===== src/rtl/spi_flash_responder.sv =====
// SPI mode-0 boot-flash responder: oversamples CEN/SCLK/MOSI on clk, answers READ (0x03)
// from a byte-wide memory port and JEDEC ID (0x9F) from a parameter.
module spi_flash_responder #(
    parameter int unsigned ADDR_W   = 24,
    parameter logic [23:0] JEDEC_ID = 24'hEF4018
) (
    input  logic              clk,
    input  logic              rst_n,
    input  logic              spi_cen,
    input  logic              spi_sclk,
    input  logic              spi_mosi,
    output logic              spi_miso,
    output logic              mem_rd,
    output logic [ADDR_W-1:0] mem_addr,
    input  logic [7:0]        mem_rdata,
    input  logic              mem_ready,
    output logic              busy,
    output logic              underrun
);

    typedef enum logic [2:0] {StIdle, StCmd, StAddr, StData, StId, StIgnore} state_e;

    localparam logic [ADDR_W-1:0] AddrOne = 1;

    logic              cen_s1_q, cen_s2_q, cen_dly_q;
    logic              sclk_s1_q, sclk_s2_q, sclk_dly_q;
    logic              mosi_s1_q, mosi_s2_q;
    state_e            state_q, state_d;
    logic [4:0]        bit_cnt_q, bit_cnt_d;
    logic [23:0]       in_sr_q, in_sr_d;
    logic [7:0]        out_sr_q, out_sr_d;
    logic [7:0]        buf_q, buf_d;
    logic              buf_vld_q, buf_vld_d;
    logic              inc_q, inc_d;
    logic              miso_q, miso_d;
    logic              mem_rd_q, mem_rd_d;
    logic [ADDR_W-1:0] mem_addr_q, mem_addr_d;
    logic              busy_q, busy_d;
    logic              underrun_q, underrun_d;
    logic              sclk_rise, sclk_fall;
    logic [7:0]        load_byte;

    assign sclk_rise = sclk_s2_q & ~sclk_dly_q;
    assign sclk_fall = ~sclk_s2_q & sclk_dly_q;

    always_comb begin
        state_d    = state_q;
        bit_cnt_d  = bit_cnt_q;
        in_sr_d    = in_sr_q;
        out_sr_d   = out_sr_q;
        buf_d      = buf_q;
        buf_vld_d  = buf_vld_q;
        inc_d      = 1'b0;
        miso_d     = miso_q;
        mem_rd_d   = 1'b0;
        mem_addr_d = mem_addr_q;
        busy_d     = ~cen_s2_q;
        underrun_d = underrun_q;
        load_byte  = out_sr_q;

        // CEN high outranks any SCLK edge detected in the same cycle.
        if (cen_s2_q) begin
            state_d   = StIdle;
            miso_d    = 1'b1;
            buf_vld_d = 1'b0;
        end else begin
            unique case (state_q)
                StIdle: begin
                    if (cen_dly_q) begin
                        state_d   = StCmd;
                        bit_cnt_d = 5'd0;
                    end
                end
                StCmd: begin
                    if (sclk_rise) begin
                        in_sr_d   = {in_sr_q[22:0], mosi_s2_q};
                        bit_cnt_d = bit_cnt_q + 5'd1;
                        if (bit_cnt_q == 5'd7) begin
                            bit_cnt_d = 5'd0;
                            if (in_sr_d[7:0] == 8'h03) begin
                                state_d = StAddr;
                            end else if (in_sr_d[7:0] == 8'h9F) begin
                                state_d  = StId;
                                out_sr_d = JEDEC_ID[23:16];
                            end else begin
                                state_d = StIgnore;
                            end
                        end
                    end
                end
                StAddr: begin
                    if (sclk_rise) begin
                        in_sr_d   = {in_sr_q[22:0], mosi_s2_q};
                        bit_cnt_d = bit_cnt_q + 5'd1;
                        if (bit_cnt_q == 5'd23) begin
                            state_d    = StData;
                            bit_cnt_d  = 5'd0;
                            mem_rd_d   = 1'b1;
                            mem_addr_d = in_sr_d[ADDR_W-1:0];
                        end
                    end
                end
                StData: begin
                    if (inc_q) begin
                        mem_addr_d = mem_addr_q + AddrOne;
                        mem_rd_d   = 1'b1;
                    end
                    if (sclk_fall) begin
                        if (bit_cnt_q[2:0] == 3'd0) begin
                            load_byte  = buf_vld_q ? buf_q : 8'hFF;
                            underrun_d = underrun_q | ~buf_vld_q;
                            buf_vld_d  = 1'b0;
                            inc_d      = 1'b1;
                        end
                        miso_d    = load_byte[7];
                        out_sr_d  = {load_byte[6:0], 1'b0};
                        bit_cnt_d = bit_cnt_q + 5'd1;
                    end
                    // Capture after the load so a same-cycle load sees the old buffer.
                    if (mem_ready) begin
                        buf_d     = mem_rdata;
                        buf_vld_d = 1'b1;
                    end
                end
                StId: begin
                    if (sclk_fall) begin
                        if (bit_cnt_q < 5'd24) begin
                            miso_d    = out_sr_q[7];
                            out_sr_d  = {out_sr_q[6:0], 1'b0};
                            bit_cnt_d = bit_cnt_q + 5'd1;
                            if (bit_cnt_q[2:0] == 3'd7) begin
                                unique case (bit_cnt_q[4:3])
                                    2'd0:    out_sr_d = JEDEC_ID[15:8];
                                    2'd1:    out_sr_d = JEDEC_ID[7:0];
                                    default: out_sr_d = 8'h00;
                                endcase
                            end
                        end else begin
                            miso_d = 1'b0;
                        end
                    end
                end
                StIgnore: begin
                    miso_d = 1'b1;
                end
                default: state_d = StIdle;
            endcase
        end
    end

    always_ff @(posedge clk or negedge rst_n) begin
        if (!rst_n) begin
            cen_s1_q   <= 1'b1;
            cen_s2_q   <= 1'b1;
            cen_dly_q  <= 1'b1;
            sclk_s1_q  <= 1'b0;
            sclk_s2_q  <= 1'b0;
            sclk_dly_q <= 1'b0;
            mosi_s1_q  <= 1'b0;
            mosi_s2_q  <= 1'b0;
            state_q    <= StIdle;
            bit_cnt_q  <= 5'd0;
            in_sr_q    <= 24'd0;
            out_sr_q   <= 8'd0;
            buf_q      <= 8'd0;
            buf_vld_q  <= 1'b0;
            inc_q      <= 1'b0;
            miso_q     <= 1'b1;
            mem_rd_q   <= 1'b0;
            mem_addr_q <= '0;
            busy_q     <= 1'b0;
            underrun_q <= 1'b0;
        end else begin
            cen_s1_q   <= spi_cen;
            cen_s2_q   <= cen_s1_q;
            cen_dly_q  <= cen_s2_q;
            sclk_s1_q  <= spi_sclk;
            sclk_s2_q  <= sclk_s1_q;
            sclk_dly_q <= sclk_s2_q;
            mosi_s1_q  <= spi_mosi;
            mosi_s2_q  <= mosi_s1_q;
            state_q    <= state_d;
            bit_cnt_q  <= bit_cnt_d;
            in_sr_q    <= in_sr_d;
            out_sr_q   <= out_sr_d;
            buf_q      <= buf_d;
            buf_vld_q  <= buf_vld_d;
            inc_q      <= inc_d;
            miso_q     <= miso_d;
            mem_rd_q   <= mem_rd_d;
            mem_addr_q <= mem_addr_d;
            busy_q     <= busy_d;
            underrun_q <= underrun_d;
        end
    end

    assign spi_miso = miso_q;
    assign mem_rd   = mem_rd_q;
    assign mem_addr = mem_addr_q;
    assign busy     = busy_q;
    assign underrun = underrun_q;

endmodule


===== config.mk =====
export PLATFORM = ihp-sg13g2
export DESIGN_NAME = spi_flash_responder
export DESIGN_NICKNAME = d
export VERILOG_FILES = /design/src/rtl/spi_flash_responder.sv
export SDC_FILE = /design/constraint.sdc
export NUM_CORES = 1
export LEC_CHECK = 0
export BUFFER_PORTS_ARGS = -buffer_cell sg13g2_buf_2
export CAP_MARGIN = 20
export CORE_MARGIN = 25
export CORE_UTILIZATION = 45
export CTS_CLUSTER_SIZE = 7
export DETAILED_ROUTE_END_ITERATION = 10
export HOLD_SLACK_MARGIN = 0.06
export MAX_ROUTING_LAYER = Metal4
export PLACE_DENSITY_LB_ADDON = 0.05
export SETUP_SLACK_MARGIN = 0.3
export SYNTH_ARGS = -nofsm -noshare
export SYNTH_HDL_FRONTEND = slang
export SYNTH_SLANG_ARGS = --single-unit

===== constraint.sdc =====
create_clock -name clk -period 3.3 [get_ports clk]
set_input_delay 0.66 -clock clk [delete_from_list [all_inputs] [get_ports clk]]
set_output_delay 0.66 -clock clk [all_outputs]
set_load 0.01 [all_outputs]

===== ihp-sg13g2_excerpts/config.mk =====
# Excerpt of ihp-sg13g2/config.mk
# A value set with ?= is a default, which the design's own settings replace.
export DONT_USE_CELLS += \
sg13g2_lgcp_1 \
sg13g2_sighold \
sg13g2_slgcp_1 \
sg13g2_dfrbp_2
export CORE_MARGIN ?= 17.5
export PLACE_DENSITY ?= 0.65
export MIN_ROUTING_LAYER    ?= Metal2
export MAX_ROUTING_LAYER    ?= Metal5

===== ihp-sg13g2_excerpts/tech.lef =====
# Excerpt of ihp-sg13g2/lef/sg13g2_tech.lef
LAYER Metal2
  TYPE ROUTING ;
  DIRECTION VERTICAL ;
  PITCH 0.48 ;
  WIDTH 0.20 ;
END Metal2
LAYER Metal3
  TYPE ROUTING ;
  DIRECTION HORIZONTAL ;
  PITCH 0.42 ;
  WIDTH 0.20 ;
END Metal3
LAYER Metal4
  TYPE ROUTING ;
  DIRECTION VERTICAL ;
  PITCH 0.48 ;
  WIDTH 0.20 ;
END Metal4
LAYER Metal5
  TYPE ROUTING ;
  DIRECTION HORIZONTAL ;
  PITCH 0.42 ;
  WIDTH 0.20 ;
END Metal5
# Excerpt of ihp-sg13g2/lef/sg13g2_stdcell.lef
SITE CoreSite
  CLASS CORE ;
  SIZE 0.48 BY 3.78 ;
END CoreSite

===== ihp-sg13g2_excerpts/setRC.tcl =====
# Excerpt of ihp-sg13g2/setRC.tcl
# Resistance in kohm and capacitance in pF, per um of wire. Final timing uses extracted values instead.
set_layer_rc -layer Metal2 -resistance 2.53519E-03 -capacitance 1.69121E-04
set_layer_rc -layer Metal3 -resistance 1.54329E-03 -capacitance 1.82832E-04
set_layer_rc -layer Metal4 -resistance 6.31424E-04 -capacitance 1.66454E-04
set_layer_rc -layer Metal5 -resistance 6.84051E-04 -capacitance 8.57431E-05
set_wire_rc -signal -resistance 2.07259E-03 -capacitance 1.73072E-04
set_wire_rc -clock -resistance 2.48603E-03 -capacitance 1.44812E-04

===== ihp-sg13g2_excerpts/cells.lib =====
/* An excerpt, not the whole library; the values are those that the flow read. Cells: for some kinds
   of gate, the type with the most total area after synthesis of the first run. It also covers part
   of the worst setup path after layout of the first run. Some of that path's arcs have their delay
   table, with only the index points near the path's slews and loads. Of an arc's conditions, only
   those that set its delay on the path are kept. Everything else is left out. */
/* ihp-sg13g2/lib/sg13g2_stdcell_typ_1p20V_25C.lib */
library (sg13g2_stdcell_typ_1p20V_25C) {
  delay_model : table_lookup;
  capacitive_load_unit (1,pf);
  leakage_power_unit : "1pW";
  time_unit : "1ns";
  voltage_unit : "1V";
  input_threshold_pct_fall : 50;
  input_threshold_pct_rise : 50;
  nom_temperature : 25;
  nom_voltage : 1.2;
  output_threshold_pct_fall : 50;
  output_threshold_pct_rise : 50;
  slew_lower_threshold_pct_fall : 20;
  slew_lower_threshold_pct_rise : 20;
  slew_upper_threshold_pct_fall : 80;
  slew_upper_threshold_pct_rise : 80;
  operating_conditions (sg13g2_stdcell_typ_1p20V_25C) {
    process : 1;
    temperature : 25;
    voltage : 1.2;
  }
  lu_table_template (TIMING_DELAY_7x7ds1) {
    variable_1 : input_net_transition;
    variable_2 : total_output_net_capacitance;
  }
  cell (sg13g2_a21oi_1) {
    area : 9.072;
    cell_leakage_power : 114.477;
    pin (Y) {
      direction : "output";
      function : "!((A1*A2)+B1)";
      timing () {
        related_pin : "B1";
        timing_sense : negative_unate;
        timing_type : combinational;
        when : "(A1 * !A2)";
        cell_rise (TIMING_DELAY_7x7ds1) {
          index_1 ("0.0186, 0.0966, 0.174");
          index_2 ("0.001, 0.0234");
          values ( \
            "0.0442518, 0.177882", \
            "0.0714742, 0.213119", \
            "0.0880628, 0.246723" \
          );
        }
      }
    }
    pin (A1) {
      direction : "input";
      capacitance : 0.00301392;
    }
    pin (A2) {
      direction : "input";
      capacitance : 0.00304949;
    }
    pin (B1) {
      direction : "input";
      capacitance : 0.00287829;
    }
  }
  cell (sg13g2_buf_1) {
    area : 7.2576;
    pin (X) {
      direction : "output";
      function : "A";
      timing () {
        related_pin : "A";
        timing_sense : positive_unate;
        timing_type : combinational;
        cell_rise (TIMING_DELAY_7x7ds1) {
          index_1 ("0.0186, 0.0966, 0.174, 0.3294");
          index_2 ("0.001, 0.0234, 0.039, 0.0648");
          values ( \
            "0.0497009, 0.115315, 0.158891, 0.230819", \
            "0.0829743, 0.149228, 0.192875, 0.26469", \
            "0.103788, 0.170779, 0.214343, 0.286279", \
            "0.132908, 0.202704, 0.246186, 0.317797" \
          );
        }
      }
    }
    pin (A) {
      direction : "input";
      capacitance : 0.00226339;
    }
  }
  cell (sg13g2_dfrbpq_1) {
    area : 48.9888;
    cell_leakage_power : 510.516;
    pin (Q) {
      direction : "output";
      function : "IQ";
      timing () {
        related_pin : "CLK";
        timing_sense : non_unate;
        timing_type : rising_edge;
        cell_rise (TIMING_DELAY_7x7ds1) {
          index_1 ("0.0186, 0.0966, 0.174");
          index_2 ("0.0234, 0.039");
          values ( \
            "0.221556, 0.264872", \
            "0.259702, 0.303134", \
            "0.28525, 0.328671" \
          );
        }
      }
    }
    pin (CLK) {
      direction : "input";
      capacitance : 0.00276968;
    }
    pin (D) {
      direction : "input";
      capacitance : 0.00141962;
    }
    pin (RESET_B) {
      direction : "input";
      capacitance : 0.00508666;
    }
    ff (IQ,IQN) {
      clear : "RESET_B'";
      clocked_on : "CLK";
      next_state : "D";
    }
  }
  cell (sg13g2_mux2_1) {
    area : 18.144;
    cell_leakage_power : 246.339;
    pin (X) {
      direction : "output";
      function : "(!S*A0)+(S*A1)";
    }
    pin (A0) {
      direction : "input";
      capacitance : 0.00278055;
    }
    pin (A1) {
      direction : "input";
      capacitance : 0.00288461;
    }
    pin (S) {
      direction : "input";
      capacitance : 0.00505031;
    }
  }
  cell (sg13g2_nand3_1) {
    area : 9.072;
    pin (Y) {
      direction : "output";
      function : "!(A*B*C)";
      timing () {
        related_pin : "A";
        timing_sense : negative_unate;
        timing_type : combinational;
        cell_fall (TIMING_DELAY_7x7ds1) {
          index_1 ("0.0966, 0.174, 0.3294");
          index_2 ("0.001, 0.0234, 0.039");
          values ( \
            "0.0694206, 0.217081, 0.310674", \
            "0.0856332, 0.252329, 0.347774", \
            "0.108146, 0.311207, 0.416124" \
          );
        }
      }
    }
    pin (A) {
      direction : "input";
      capacitance : 0.00287977;
    }
    pin (B) {
      direction : "input";
      capacitance : 0.00300949;
    }
    pin (C) {
      direction : "input";
      capacitance : 0.00297917;
    }
  }
  cell (sg13g2_o21ai_1) {
    area : 9.072;
    cell_leakage_power : 126.64;
    pin (Y) {
      direction : "output";
      function : "!((A1+A2)*B1)";
      timing () {
        related_pin : "A2";
        timing_sense : negative_unate;
        timing_type : combinational;
        cell_fall (TIMING_DELAY_7x7ds1) {
          index_1 ("0.174, 0.3294");
          index_2 ("0.039, 0.0648, 0.108");
          values ( \
            "0.26575, 0.373535, 0.551716", \
            "0.320506, 0.435625, 0.617644" \
          );
        }
      }
    }
    pin (A1) {
      direction : "input";
      capacitance : 0.00337155;
    }
    pin (A2) {
      direction : "input";
      capacitance : 0.0033406;
    }
    pin (B1) {
      direction : "input";
      capacitance : 0.00320963;
    }
  }
}

# Word level (Yosys, flattened, before mapping)
# Index checks and enable logic that the tools add are counted.
# totals
register_bits,85
input_bits,14
output_inout_bits,28
elab_cells,134
# classes
addsub,2
n_lt_le_gt_ge,1
eq_ne,30
n_mux,53
bitwise_logic,7
reduce_logical,21
# ops
operator,n
$mux W8,10
$mux W24,3
$pmux W24 S2,1
$mux W5,8
$pmux W5 S5,1
$add A24 B1 Y24 const B,1
$pmux W8 S3,1
$ne A2 B2 Y1 const B,11
$mux W3,7
$ne A3 B3 Y1 const B,7
$mux W1,18
$pmux W7 S2,1
$pmux W3 S4,1
$reduce_and A3 Y1,4
$eq A3 B3 Y1 const B,3
$reduce_and A9 Y1,1
$reduce_bool A3 Y1,3
$eq A8 B2 Y1 const B,1
$eq A8 B8 Y1 const B,1
$reduce_and A8 Y1,1
$eq A3 B2 Y1 const B,2
$logic_not A3 Y1,2
$reduce_and A6 Y1,1
$add A5 B1 Y5 const B,1
19 further kinds,24

# Depth between registers and ports, before layout
# Gate-level depths: netlist of the first run.
# logic_depth
word_depth,7
depth_mapped,10
mapped_depth_nobuf,6

# Worst setup path before layout of the first run
# Ideal clock, no wire load.
# synth_path
kind,register to register
startpoint,"register mem_addr_q[0], in the netlist mem_addr[0]"
endpoint,"register mem_addr_q[14], in the netlist mem_addr[14]"
setup_ns,0.125
arrival_time_ns,1.149
t_required_ns,3.175
setup_slack_ns,2.027
path_stages_with_launch,9
path_buffers,2
synth_period_minus_slack_ns,1.273
cell_sequence,dfrbpq_1 buf_8 nand3_1 buf_4 nor4_2 and2_1 nand4_1 o21ai_1 a21oi_1
# synth_between
elab_chain_cells,3
# synth_lines
item,line_no,rtl
start: declaration,37,"logic [ADDR_W-1:0] mem_addr_q, mem_addr_d;"
start signal: assignment,191,mem_addr_q <= mem_addr_d;
$add A24 B1 Y24,105,mem_addr_d = mem_addr_q + AddrOne;
$mux W24,104,if (inc_q) begin
$pmux W24 S2,67,unique case (state_q)
# Every way passes these cells. The select of a mux whose other input is x is not followed.
# A chain may end at the register's enable or synchronous reset.

# Worst setup path in the final report of the first run
# layout_path
startpoint,register bit_cnt_q[0]
endpoint,"register mem_addr_q[13], in the netlist mem_addr[13]"
# layout_between
elab_chain_cells,3
# layout_lines
item,line_no,rtl
start: declaration,29,"logic [4:0] bit_cnt_q, bit_cnt_d;"
start signal: assignment,183,bit_cnt_q <= bit_cnt_d;
$eq A5 B5 Y1,95,if (bit_cnt_q == 5'd23) begin
$ne A2 B2 Y1 (no line),n/a,
$reduce_and A5 Y1 (no line),n/a,
# Every way passes these cells.

# Use of the excerpt's cells after synthesis of the first run
# synth_cells_by_type
cell_type,n,total_area_um2
dfrbpq_1,85,4164.0
mux2_1,39,707.6
o21ai_1,67,607.8
a21oi_1,33,299.4
nand3_1,17,154.2
buf_1,18,130.6
other types (27),203,1939.1
all cells,462,8002.9

# Cell delays on the worst setup path of the routed design of the first run
# Extracted parasitics: loads include the wires, and delays are computed at the effective capacitance, not at the whole load.
# layout_path_start
kind,register to register
launch_clk_at_ns,0.3319
# layout_path_arcs
cell_type,pins,edge_in_out,wire_delay_in_ns,input_slew_ns,fanout,load_pF,cell_delay_ns
dfrbpq_1,CLK -> Q,rise -> rise,0.0000,0.0344,8,0.0293,0.2456
nand3_1,A -> Y,rise -> fall,0.0002,0.1244,7,0.0322,0.2824
nor4_1,B -> Y,fall -> rise,0.0003,0.2825,1,0.0075,0.2515
o21ai_1,A2 -> Y,rise -> fall,0.0001,0.1966,8,0.0476,0.3089
inv_2,A -> Y,fall -> rise,0.0012,0.2854,6,0.0271,0.1329
buf_1,A -> X,rise -> rise,0.0002,0.1134,6,0.0223,0.1504
buf_1,A -> X,rise -> rise,0.0004,0.0988,8,0.0398,0.1954
a21oi_1,A1 -> Y,rise -> fall,0.0005,0.1673,1,0.0050,0.1076
a21oi_1,B1 -> Y,fall -> rise,0.0000,0.0728,1,0.0046,0.0858
# layout_path_end
arrival_time_ns,2.0957
t_required_ns,3.5061
setup_slack_ns,1.4104

==> flow_metrics.py, run 1 <==
metrics = {
    "status": {
        "failed_checks": "max-fanout violations",
        "status": "complete, but fails checks",
    },
    "floorplan": {
        "tap-cell-count": 0,
        "die_x_um": 183.4,
        "starting_density_of_the_core_pct": 47.01,
        "ioPinCount": 42,
        "die_height_um": 183.4,
        "die_area_um2": 33620,
        "rows": 34,
        "design.core.area_um2": 17030,
    },
    "routing": {
        "post_drt_via_cell_ratio": 6.585,
        "route.antenna.remaining_nets": 0,
        "drt_pre_antenna_iters": 4,
        "count_of_unresolved_drc_violations_after_routing": 0,
        "detailroute.via_count": 3523,
        "iteration_0_drc_markers": 159,
        "route.final.wire_length_um": 14020,
        "detail_route.wl_per_cell_um": 26.20,
    },
    "global_routing": {
        "wire_length_of_the_first_global_routing_pass_um": 22430,
        "grt_max_degree": 17,
        "grt_antenna_before_repair": 0,
        "grt_overflow": 0,
        "first_global_vias": 3596,
        "track_usage_pct": 7.954,
    },
    "power_and_ir_drop": {
        "intPower_mw": 1.946,
        "switching_share_pct": 17.04,
        "combPwrFrac_pct": 7.1,
        "powerDensity_nw_per_um2": 267.1,
        "clock_power_share_pct": 27.6,
        "proportion_of_power_drawn_by_flip_flops_and_latches_pct": 65.3,
        "power.net_switching_mw": 0.3998,
        "static_leakage_nw": 556.1,
        "vdd.ir_drop.worst_mv": 3.468,
    },
    "timing": {
        "drv_fanout": 1,
        "min_period_over_period_pct": 57.26,
        "maxClockFrequency_mhz": 529.2,
        "totalNegativeSetupSlack_ps": 0,
        "final.setup_skew_ps": 3.963,
        "finalSetupViolCount": 0,
        "rsz0062_at_grt": "no",
        "worst-slew-pin-transition_ps": 698.0,
        "setup_ws_ps": 1410,
        "timing.slew.headroom_pct": 72.16,
        "post-route-min-period_ps": 1890,
        "maxSlewViolCount": 0,
        "timing.final.hold_violations": 0,
    },
    "synthesis": {
        "synth_top_area_cell": "sg13g2_dfrbpq_1",
        "synth.yosys.seq_area_share_pct": 52.03,
        "synth_seq_cells": 85,
        "yosysTopAreaCellShare_pct": 52.03,
        "netlist-cell-type-count": 33,
        "synthFlopType": "sg13g2_dfrbpq_1",
        "synth.top_cells.by_area": "sg13g2_dfrbpq_1, sg13g2_mux2_1, sg13g2_o21ai_1",
        "ys.warnings.count": 1,
        "synth.cells.most_frequent": "sg13g2_dfrbpq_1, sg13g2_o21ai_1, sg13g2_mux2_1",
        "syn-instance-count": 462,
        "syn-cell-area_um2": 8003,
        "syn_avg_cell_area_um2": 17.32,
        "post_synthesis_net_count": 476,
        "yosysMostFrequentCell": "sg13g2_dfrbpq_1",
    },
    "flow_run": {
        "max_cap_violations": 0,
    },
    "final_layout": {
        "drive_gt1_share_pct": 11.96,
        "seqCellArea_um2": 4164,
        "num-fill-cells": 973,
        "area_growth_pct": 9.771,
        "number_of_nets_in_the_layout": 540,
        "finish.cell_count_without_fillers": 535,
        "multi_input_area_um2": 3389,
        "diodes": 0,
    },
    "worst_hold_path": {
        "hold_end": "cen_s2_q",
        "hp-start": "cen_s1_q",
        "min_path_type": "reg -> reg",
        "worst_hold_path.num_cells": 0,
    },
    "clock_tree": {
        "cts_root_buffer": "sg13g2_buf_4",
        "cts_setup_buffers": 0,
        "clock_tree.htree_level_count": 4,
        "clk-insertion-delay-late_ps": 330,
        "clk_transition_reported_paths_ps": 40,
        "cts_tree": "built",
        "numCtsBuffers": 17,
        "clock-sinks": 85,
        "clock_path_buffers": 2,
        "postCtsResizedCells": 0,
        "cts_hold_repair.buffers": 0,
    },
    "worst_setup_path": {
        "reg2reg_to": "mem_addr[13]",
        "endpoint_arrival_time_on_the_critical_path_ps": 2100,
        "slack_of_the_worst_reg_to_reg_path_ps": 1410,
        "reg2reg_depth": 8,
        "end_kind": "register",
        "critPathLaunchType": "register",
        "r2r-start": "bit_cnt_q[0]",
        "worstPathMaxFanout": 8,
        "required_time_of_the_critical_path_ps": 3510,
        "timing_worst_setup_path_type": "reg -> reg",
    },
    "place": {
        "gpl.final_weighted_congestion": 0.6236,
        "placement.io_buffers": 41,
        "dp_cells": 507,
        "pre_cts_ws_ps": 1416,
        "dp.final_hpwl_um": 10610,
    },
}
-- flip-flops by register name (all words and copies together), names as in the netlist, 3 cells and up --
name	flops
in_sr_q	23
buf_q	8
out_sr_q	8
bit_cnt_q	5
state_q	3
mem_addr	24
-- metal layers --
| metal | vias up | global-route usage, % | wire length (um) |
|---|---|---|---|
| Metal1 | 1838 | - | - |
| Metal2 | 1608 | 13.71 | 7091 |
| Metal3 | 77 | 9.509 | 6548 |
| Metal4 | 0 | 0.1866 | 377 |
| Metal5 | - | - | 0 |
-- cell type report --
class / count / area share, %
clock buffers: 17 / 4.461
clock inverters: 11 / 0.6815
inverters: 20 / 1.260
multi-input cells: 320 / 38.58
flip-flops and latches: 85 / 47.40
repair buffers: 82 / 7.621
-- worst max-delay path: stages (launching register included) --
cell and delay (ps):
sg13g2_dfrbpq_1 250, sg13g2_nand3_1 280, sg13g2_nor4_1 250, sg13g2_o21ai_1 310, sg13g2_inv_2 130, sg13g2_buf_1 150
sg13g2_buf_1 200, sg13g2_a21oi_1 110, sg13g2_a21oi_1 90
-- power by group through the flow --
| stage | Combinational (mW) | Sequential, mW | Clock (mW) |
|---|---|---|---|
| 2_1_floorplan | 0.136 | 1.53 | 0 |
| 3_3_place_gp | 0.166 | 1.55 | 0 |
| 3_5_place_dp | 0.168 | 1.55 | 0 |
| 4_1_cts | 0.167 | 1.53 | 0.667 |
| 5_1_grt | 0.186 | 1.54 | 0.707 |
| 6_report | 0.167 | 1.53 | 0.647 |
-- through the flow --
stage,instance area (um2),hold WS (ps),power [mW],util [%]
2_1_floorplan,8003,183.6,1.666,-
3_3_place_gp,8334,184.2,1.712,48.95
3_5_place_dp,8334,184.8,1.714,48.95
4_1_cts,8785,195.1,2.367,51.60
5_1_grt,8785,194.4,2.434,51.60
6_report,8785,194.1,2.346,51.60
-- layout by cell type (no fill, tap or decap), types with 12 or more instances in the layout --
| master | instances |
|---|---|
| sg13g2_a21oi_1 | 33 |
| sg13g2_a22oi_1 | 12 |
| sg13g2_buf_1 | 41 |
| sg13g2_buf_2 | 41 |
| sg13g2_buf_8 | 16 |
| sg13g2_dfrbpq_1 | 85 |
| sg13g2_inv_1 | 30 |
| sg13g2_mux2_1 | 39 |
| sg13g2_nand2_1 | 23 |
| sg13g2_nand2b_1 | 21 |
| sg13g2_nand3_1 | 17 |
| sg13g2_nand4_1 | 12 |
| sg13g2_nor2_1 | 28 |
| sg13g2_o21ai_1 | 67 |
-- cells by family after synthesis --
| logic type | count (synthesis) | synth area share (%) |
|---|---|---|
| and+or+nand+nor | 158 | 18.64 |
| AOI/OAI and AO/OA | 121 | 14.50 |
| DFF | 85 | 52.03 |
| buffers and inverters | 57 | 5.623 |
| muxes | 39 | 8.842 |
| xor gates and xnor gates | 2 | 0.3628 |
-- worst max-delay path by stage --
| stage | startpoint | to | cells after the start | slack (ps) |
|---|---|---|---|---|
| after floorplan | mem_addr[0] | mem_addr[14] | 8 | 2030 |
| after global placement | bit_cnt_q[0] | mem_addr[13] | 8 | 1410 |
| after detailed placement | bit_cnt_q[0] | mem_addr[13] | 8 | 1420 |
| after CTS | bit_cnt_q[0] | mem_addr[13] | 8 | 1400 |
| after global routing | bit_cnt_q[0] | mem_addr[13] | 8 | 1200 |
| final | bit_cnt_q[0] | mem_addr[13] | 8 | 1410 |
(Power assumes the default switching activity.)
==> run 2: changes to the inputs <==
- clock period: 3.3 -> 1.55 ns (I/O delays scaled with it)
==> run 2 against run 1 <==
  * The flow still finishes with violations (max-fanout violations)
  * Combinational power increased to 2.7 times the previous value
  * Hold slack got worse by 41 ps
  * Wire length increased by 8.8%
  * Highest routed layer unchanged
  * Maximum frequency increased by 51%
  * Register-to-register slack got worse by 1100 ps
  * Die area unchanged
  * Clock-buffer cell count unchanged
  * Utilization increased by 6.0 points
==> flow_metrics.py, run 2 (synthesized netlist as in run 1, its figures left out) <==
metrics = {
    "worst_setup_path": {
        "endpoint_arrival_time_on_the_critical_path_ps": 1470,
        "crit_path_top_delay_cell": "sg13g2_dfrbpq_2",
        "timing_worst_setup_path_type": "reg -> reg",
        "end_kind": "register",
        "required_time_of_the_critical_path_ps": 1770,
        "worstPathMaxFanout": 8,
        "longest_individual_stage_delay_on_the_worst_path_ps": 220,
        "r2r-start": "bit_cnt_q[0]",
        "crit_chain": "nand3_1 > buf_4 > nor3_2 > o21ai_1 > a221oi_1 > buf_4 > mux2_1",
        "path_common_cell": "sg13g2_buf_4",
        "timing.critical_path.from": "bit_cnt_q[0]",
        "critPathLaunchType": "register",
    },
    "timing": {
        "totalNegativeSetupSlack_ps": 0,
        "timing.final.hold_violations": 0,
        "finalSetupViolCount": 0,
        "maxSlewViolCount": 0,
        "worst-slew-pin-transition_ps": 223.9,
        "timing.slew.headroom_pct": 91.07,
        "drv_fanout": 1,
        "min_period_over_period_pct": 80.49,
        "post-route-min-period_ps": 1248,
        "rsz0062_at_grt": "yes",
        "final.setup_skew_ps": 12.27,
        "maxClockFrequency_mhz": 801.6,
    },
    "floorplan": {
        "ioPinCount": 42,
        "starting_density_of_the_core_pct": 47.01,
        "tap-cell-count": 0,
        "die_x_um": 183.4,
        "design.core.area_um2": 17030,
        "die_height_um": 183.4,
        "rows": 34,
        "die_area_um2": 33620,
    },
    "clock_tree": {
        "clock-sinks": 85,
        "clock_tree.htree_level_count": 4,
        "cts_root_buffer": "sg13g2_buf_4",
        "clock_path_buffers": 2,
        "cts_tree": "built",
        "clk_transition_reported_paths_ps": 40,
        "clk-insertion-delay-late_ps": 350,
        "numCtsBuffers": 17,
    },
    "power_and_ir_drop": {
        "intPower_mw": 4.214,
        "combPwrFrac_pct": 8.7,
        "clock_power_share_pct": 27.2,
        "switching_share_pct": 17.58,
        "power.net_switching_mw": 0.8992,
        "vdd.ir_drop.worst_mv": 3.539,
        "powerDensity_nw_per_um2": 521.2,
        "proportion_of_power_drawn_by_flip_flops_and_latches_pct": 64.1,
        "totalPowerFinal_mw": 5.114,
        "static_leakage_nw": 510.1,
    },
    "routing": {
        "count_of_unresolved_drc_violations_after_routing": 0,
        "iteration_0_drc_markers": 158,
        "route.antenna.remaining_nets": 0,
        "metal2Wirelength_um": 7886,
        "route.final.wire_length_um": 15260,
        "post_drt_via_cell_ratio": 6.180,
        "metal4RoutedLength_um": 440,
        "metal3_wirelength_um": 6930,
        "detailroute.via_count": 3782,
        "detail_route.wl_per_cell_um": 24.93,
        "drt_pre_antenna_iters": 4,
    },
    "final_layout": {
        "number_of_nets_in_the_layout": 617,
        "post-route-util_pct": 57.63,
        "drive_gt1_share_pct": 25.33,
        "largest_reg_flops": 24,
        "fin_area_um2": 9812,
        "most-common-layout-cells": "sg13g2_buf_1, sg13g2_dfrbpq_1, sg13g2_o21ai_1, sg13g2_buf_2, sg13g2_mux2_1",
        "diodes": 0,
        "finish.cell_count_without_fillers": 612,
        "layout_commonest_cell": "sg13g2_buf_1",
        "area_growth_pct": 22.60,
    },
    "place": {
        "post_dp_cell_area_um2": 8557,
        "dp_cells": 532,
        "dp.final_hpwl_um": 10930,
        "placement.io_buffers": 41,
        "gpl.final_weighted_congestion": 0.6188,
    },
    "worst_hold_path": {
        "min_path_type": "in -> reg",
        "hp-start": "mem_rdata[7]",
    },
    "flow_run": {
        "max_cap_violations": 0,
    },
    "global_routing": {
        "first_global_vias": 3802,
        "grt_antenna_before_repair": 0,
        "wire_length_of_the_first_global_routing_pass_um": 23710,
        "track_usage_pct": 8.412,
        "grt_max_degree": 17,
        "grt_overflow": 0,
    },
    "status": {
        "status": "complete, but fails checks",
        "failed_checks": "max-fanout violations",
    },
}
[run 2: cell types whose count changed in the layout (fill, tap and decap cells not counted), moves of 10 or more]
cell             delta
sg13g2_a21oi_1     -10
sg13g2_a21oi_2     +10
sg13g2_buf_1       +32
sg13g2_dfrbpq_2    +13
sg13g2_buf_2       +24
sg13g2_dfrbpq_1    -13
[run 2: layout make-up]
| cell class | count | area, um2 |
|---|---|---|
| clock inverter | 11 | 59.88 |
| clock buffer | 17 | 391.9 |
| fill | 924 | 7214 |
| multi-input combinational | 320 | 3547 |
| timing repair buffer | 159 | 1511 |
| sequential | 85 | 4188 |
| inverter | 20 | 114.3 |
[run 2: layer usage]
layer	share of wire [%]	GRT usage (%)	vias up
Metal3	45	10.02	67
Metal1	-	-	1991
Metal4	2.9	0	0
Metal2	52	14.74	1724
Metal5	0	-	-
[run 2: per-stage QoR]
stage / setup slack, ps / hold slack, ps
2_1_floorplan: 312.9 / 183.6
3_3_place_gp: 126.4 / 184.2
3_5_place_dp: 122.6 / 184.5
4_1_cts: 300.0 / 137.8
5_1_grt: 201.3 / 115.8
6_report: 302.5 / 153.3
[run 2: repair_timing]
item / CTS / global route
hold endpoints to repair: 3 / 0
hold buffers: 3 / 0
setup endpoints to repair: 49 / 41
setup buffers: 13 / 36
pin swaps: 9 / 21
gates resized for setup: 28 / 53
[run 2: worst paths after layout]
kind | endpoint | slack [ps] | depth (start not counted)
max | out_sr_q[5] | 300 | 7
min reg2reg | cen_s2_q | 190 | 0
max reg2reg | out_sr_q[5] | 300 | 7
min | buf_q[7] | 150 | 2
max in group asynchronous | out_sr_q[5] | 900 | 3
min in group asynchronous | in_sr_q[18] | 210 | 1
[run 2: critical path: cells and delay by family (launching register included)]
family                 cells  cell delay (ps)
DFF                        1              220
and+or+nand+nor            2              210
buffers and inverters      2              280
muxes                      1              170
AOI/OAI and AO/OA          2              250
[run 2: power by group through the flow]
stage               Combinational [mW]  Clock, mW  Sequential [mW]
finish                           0.445       1.39             3.28
global route                     0.494       1.53             3.29
CTS                              0.395       1.43             3.27
detailed placement               0.368          0             3.29
global placement                 0.361          0             3.30
floorplan                        0.289          0             3.26
==> run 3: changes to the inputs <==
- clock period: 1.55 -> 1 ns (I/O delays scaled with it)
==> run 3 against run 2 <==
  * The flow finishes with violations (max-fanout violations, negative setup slack)
  * Die area stayed put
  * Cell count up 19%
  * Sequential share of layout area is 7.9 points lower
  * Sequential power increased by 54%
  * Clock-buffer cell count up 4
  * Maximum frequency increased by 2.1%
  * Wire length is 15% higher
  * Critical path type unchanged
  * Via count grew 11%
  * Utilization is 13 points higher
  * Combinational power increased by 120%
  * Register-to-register slack worse by 520 ps
==> flow_metrics.py, run 3 (synthesized netlist as in run 1, its figures left out) <==
metrics = {
    "worst_setup_path": {
        "crit_chain": "nand3_1 > buf_1 > nor3_2 > o21ai_1 > a221oi_1 > buf_8 > mux2_1",
        "endpoint_arrival_time_on_the_critical_path_ps": 1440,
        "reg2reg_to": "out_sr_q[5]",
        "required_time_of_the_critical_path_ps": 1220,
        "r2r-start": "bit_cnt_q[0]",
        "worstPathMaxFanout": 8,
        "end_kind": "register",
        "crit_path_top_delay_cell": "sg13g2_a221oi_1",
        "critPathLaunchType": "register",
        "timing_worst_setup_path_type": "reg -> reg",
        "reg2reg_depth": 7,
        "slack_of_the_worst_reg_to_reg_path_ps": -220,
        "cp_top_family": "compound AO/OA/AOI/OAI gates",
        "cp_num_buf_inv": 2,
        "longest_individual_stage_delay_on_the_worst_path_ps": 210,
    },
    "timing": {
        "hold-worst-slack_ps": 79.42,
        "min_period_over_period_pct": 122.1,
        "totalNegativeSetupSlack_ps": -9233,
        "rsz0062_at_grt": "yes",
        "finalSetupViolCount": 76,
        "maxSlewViolCount": 0,
        "drv_fanout": 1,
        "setup_ws_ps": -221.3,
        "timing.final.hold_violations": 0,
        "worst-slew-pin-transition_ps": 269.3,
        "post-route-min-period_ps": 1221,
        "timing.slew.headroom_pct": 89.26,
        "final.setup_skew_ps": 7.260,
        "maxClockFrequency_mhz": 818.8,
    },
    "clock_tree": {
        "clock-sinks": 85,
        "cts_root_buffer": "sg13g2_buf_4",
        "clock_path_buffers": 2,
        "cts_tree": "built",
        "numCtsBuffers": 17,
        "clock_tree.htree_level_count": 4,
        "clk-insertion-delay-late_ps": 340,
        "clk_transition_reported_paths_ps": 40,
    },
    "final_layout": {
        "number_of_nets_in_the_layout": 731,
        "area_growth_pct": 51.19,
        "most-common-layout-cells": "sg13g2_buf_1, sg13g2_buf_8, sg13g2_o21ai_1, sg13g2_dfrbpq_1, sg13g2_buf_2",
        "diodes": 0,
        "drive_gt1_share_pct": 31.23,
        "post-route-util_pct": 71.07,
        "layout_commonest_cell": "sg13g2_buf_1",
        "largest_reg_flops": 24,
        "finish.cell_count_without_fillers": 730,
    },
    "floorplan": {
        "starting_density_of_the_core_pct": 47.01,
        "design.core.area_um2": 17030,
        "die_x_um": 183.4,
        "rows": 34,
        "die_height_um": 183.4,
        "ioPinCount": 42,
        "die_area_um2": 33620,
        "tap-cell-count": 0,
    },
    "power_and_ir_drop": {
        "static_leakage_nw": 425.6,
        "vdd.ir_drop.worst_mv": 12.21,
        "powerDensity_nw_per_um2": 682.7,
    },
    "flow_run": {
        "max_cap_violations": 0,
    },
    "routing": {
        "count_of_unresolved_drc_violations_after_routing": 0,
        "route.final.wire_length_um": 17540,
        "metal4RoutedLength_um": 421,
        "metal3_wirelength_um": 7569,
        "route.antenna.remaining_nets": 0,
        "detailroute.via_count": 4197,
        "post_drt_via_cell_ratio": 5.749,
        "detail_route.wl_per_cell_um": 24.02,
        "metal2Wirelength_um": 9546,
        "drt_pre_antenna_iters": 4,
        "iteration_0_drc_markers": 226,
    },
    "global_routing": {
        "wire_length_of_the_first_global_routing_pass_um": 27810,
        "track_usage_pct": 9.836,
        "grt_overflow": 0,
        "grt_max_degree": 17,
        "grt_antenna_before_repair": 0,
        "first_global_vias": 4420,
    },
    "worst_hold_path": {
        "hold_end": "buf_vld_q",
        "hp-start": "mem_ready",
        "min_path_type": "in -> reg",
        "worst_hold_path.num_cells": 3,
    },
    "status": {
        "status": "complete, but fails checks",
        "failed_checks": "max-fanout violations, negative setup slack",
    },
    "place": {
        "placement.io_buffers": 41,
        "gpl.final_weighted_congestion": 0.6009,
        "dp_cells": 633,
        "dp.final_hpwl_um": 12330,
    },
}
[run 3: changes by cell type in the layout (fill, tap and decap cells not counted), sizes merged]
cell	change
dlygate4sd3	+8
buf	+110
[run 3: how the worst max path moves through the flow]
stage                 start           end  slack (ps)  cells after the start
2_1_floorplan   mem_addr[5]  mem_addr[20]        -170                      5
3_5_place_dp     state_q[2]      spi_miso        -230                      8
3_3_place_gp     state_q[2]      spi_miso        -200                      8
5_1_grt        bit_cnt_q[0]    state_q[2]        -300                      9
4_1_cts        bit_cnt_q[0]   out_sr_q[5]        -210                      7
6_report       bit_cnt_q[0]   out_sr_q[5]        -220                      7
[run 3: layer usage]
| layer | vias to the layer above | share of wire [%] | track usage [%] |
|---|---|---|---|
| Metal5 | - | 0 | - |
| Metal1 | 2235 | - | - |
| Metal2 | 1870 | 54 | 17.80 |
| Metal4 | 0 | 2.4 | 0.06663 |
| Metal3 | 92 | 43 | 11.23 |
[run 3: worst reg2reg max path, stage delays in order, from the launching register on]
cell	delay (ps)
sg13g2_dfrbpq_2	190
sg13g2_nand3_1	120
sg13g2_buf_1	100
sg13g2_nor3_2	100
sg13g2_o21ai_1	90
sg13g2_a221oi_1	210
sg13g2_buf_8	150
sg13g2_mux2_1	160
[run 3: cell type report]
cell class	instances	area (um2)
Fill cell	784	4926
Sequential cell	85	4208
Timing Repair Buffer	273	3660
Multi-Input combinational cell	320	3602
Clock buffer	21	420.9
Inverter	20	150.6
Clock inverter	11	59.88
[run 3: per-stage QoR]
stage               setup slack (ps)  instance area (um2)  power [mW]
CTS                           -209.7                11610       8.193
global placement              -199.3                 9834       5.872
floorplan                     -166.3                 8517       5.610
finish                        -221.3                12100       8.261
detailed placement            -229.3                 9834       5.889
global route                  -304.9                12100       8.574
[run 3: timing repair]
action	CTS	global route
setup buffers	30	24
pin swaps	30	29
hold buffers	11	0
resized for setup	101	50
endpoints found under the hold margin	11	0
setup endpoints to repair	104	104
[run 3: report_power, final]
part           internal (mW)  switching (mW)
combinational          0.541           0.453
sequential              4.94          0.0992
clock                   1.28           0.945
total                   6.76            1.50
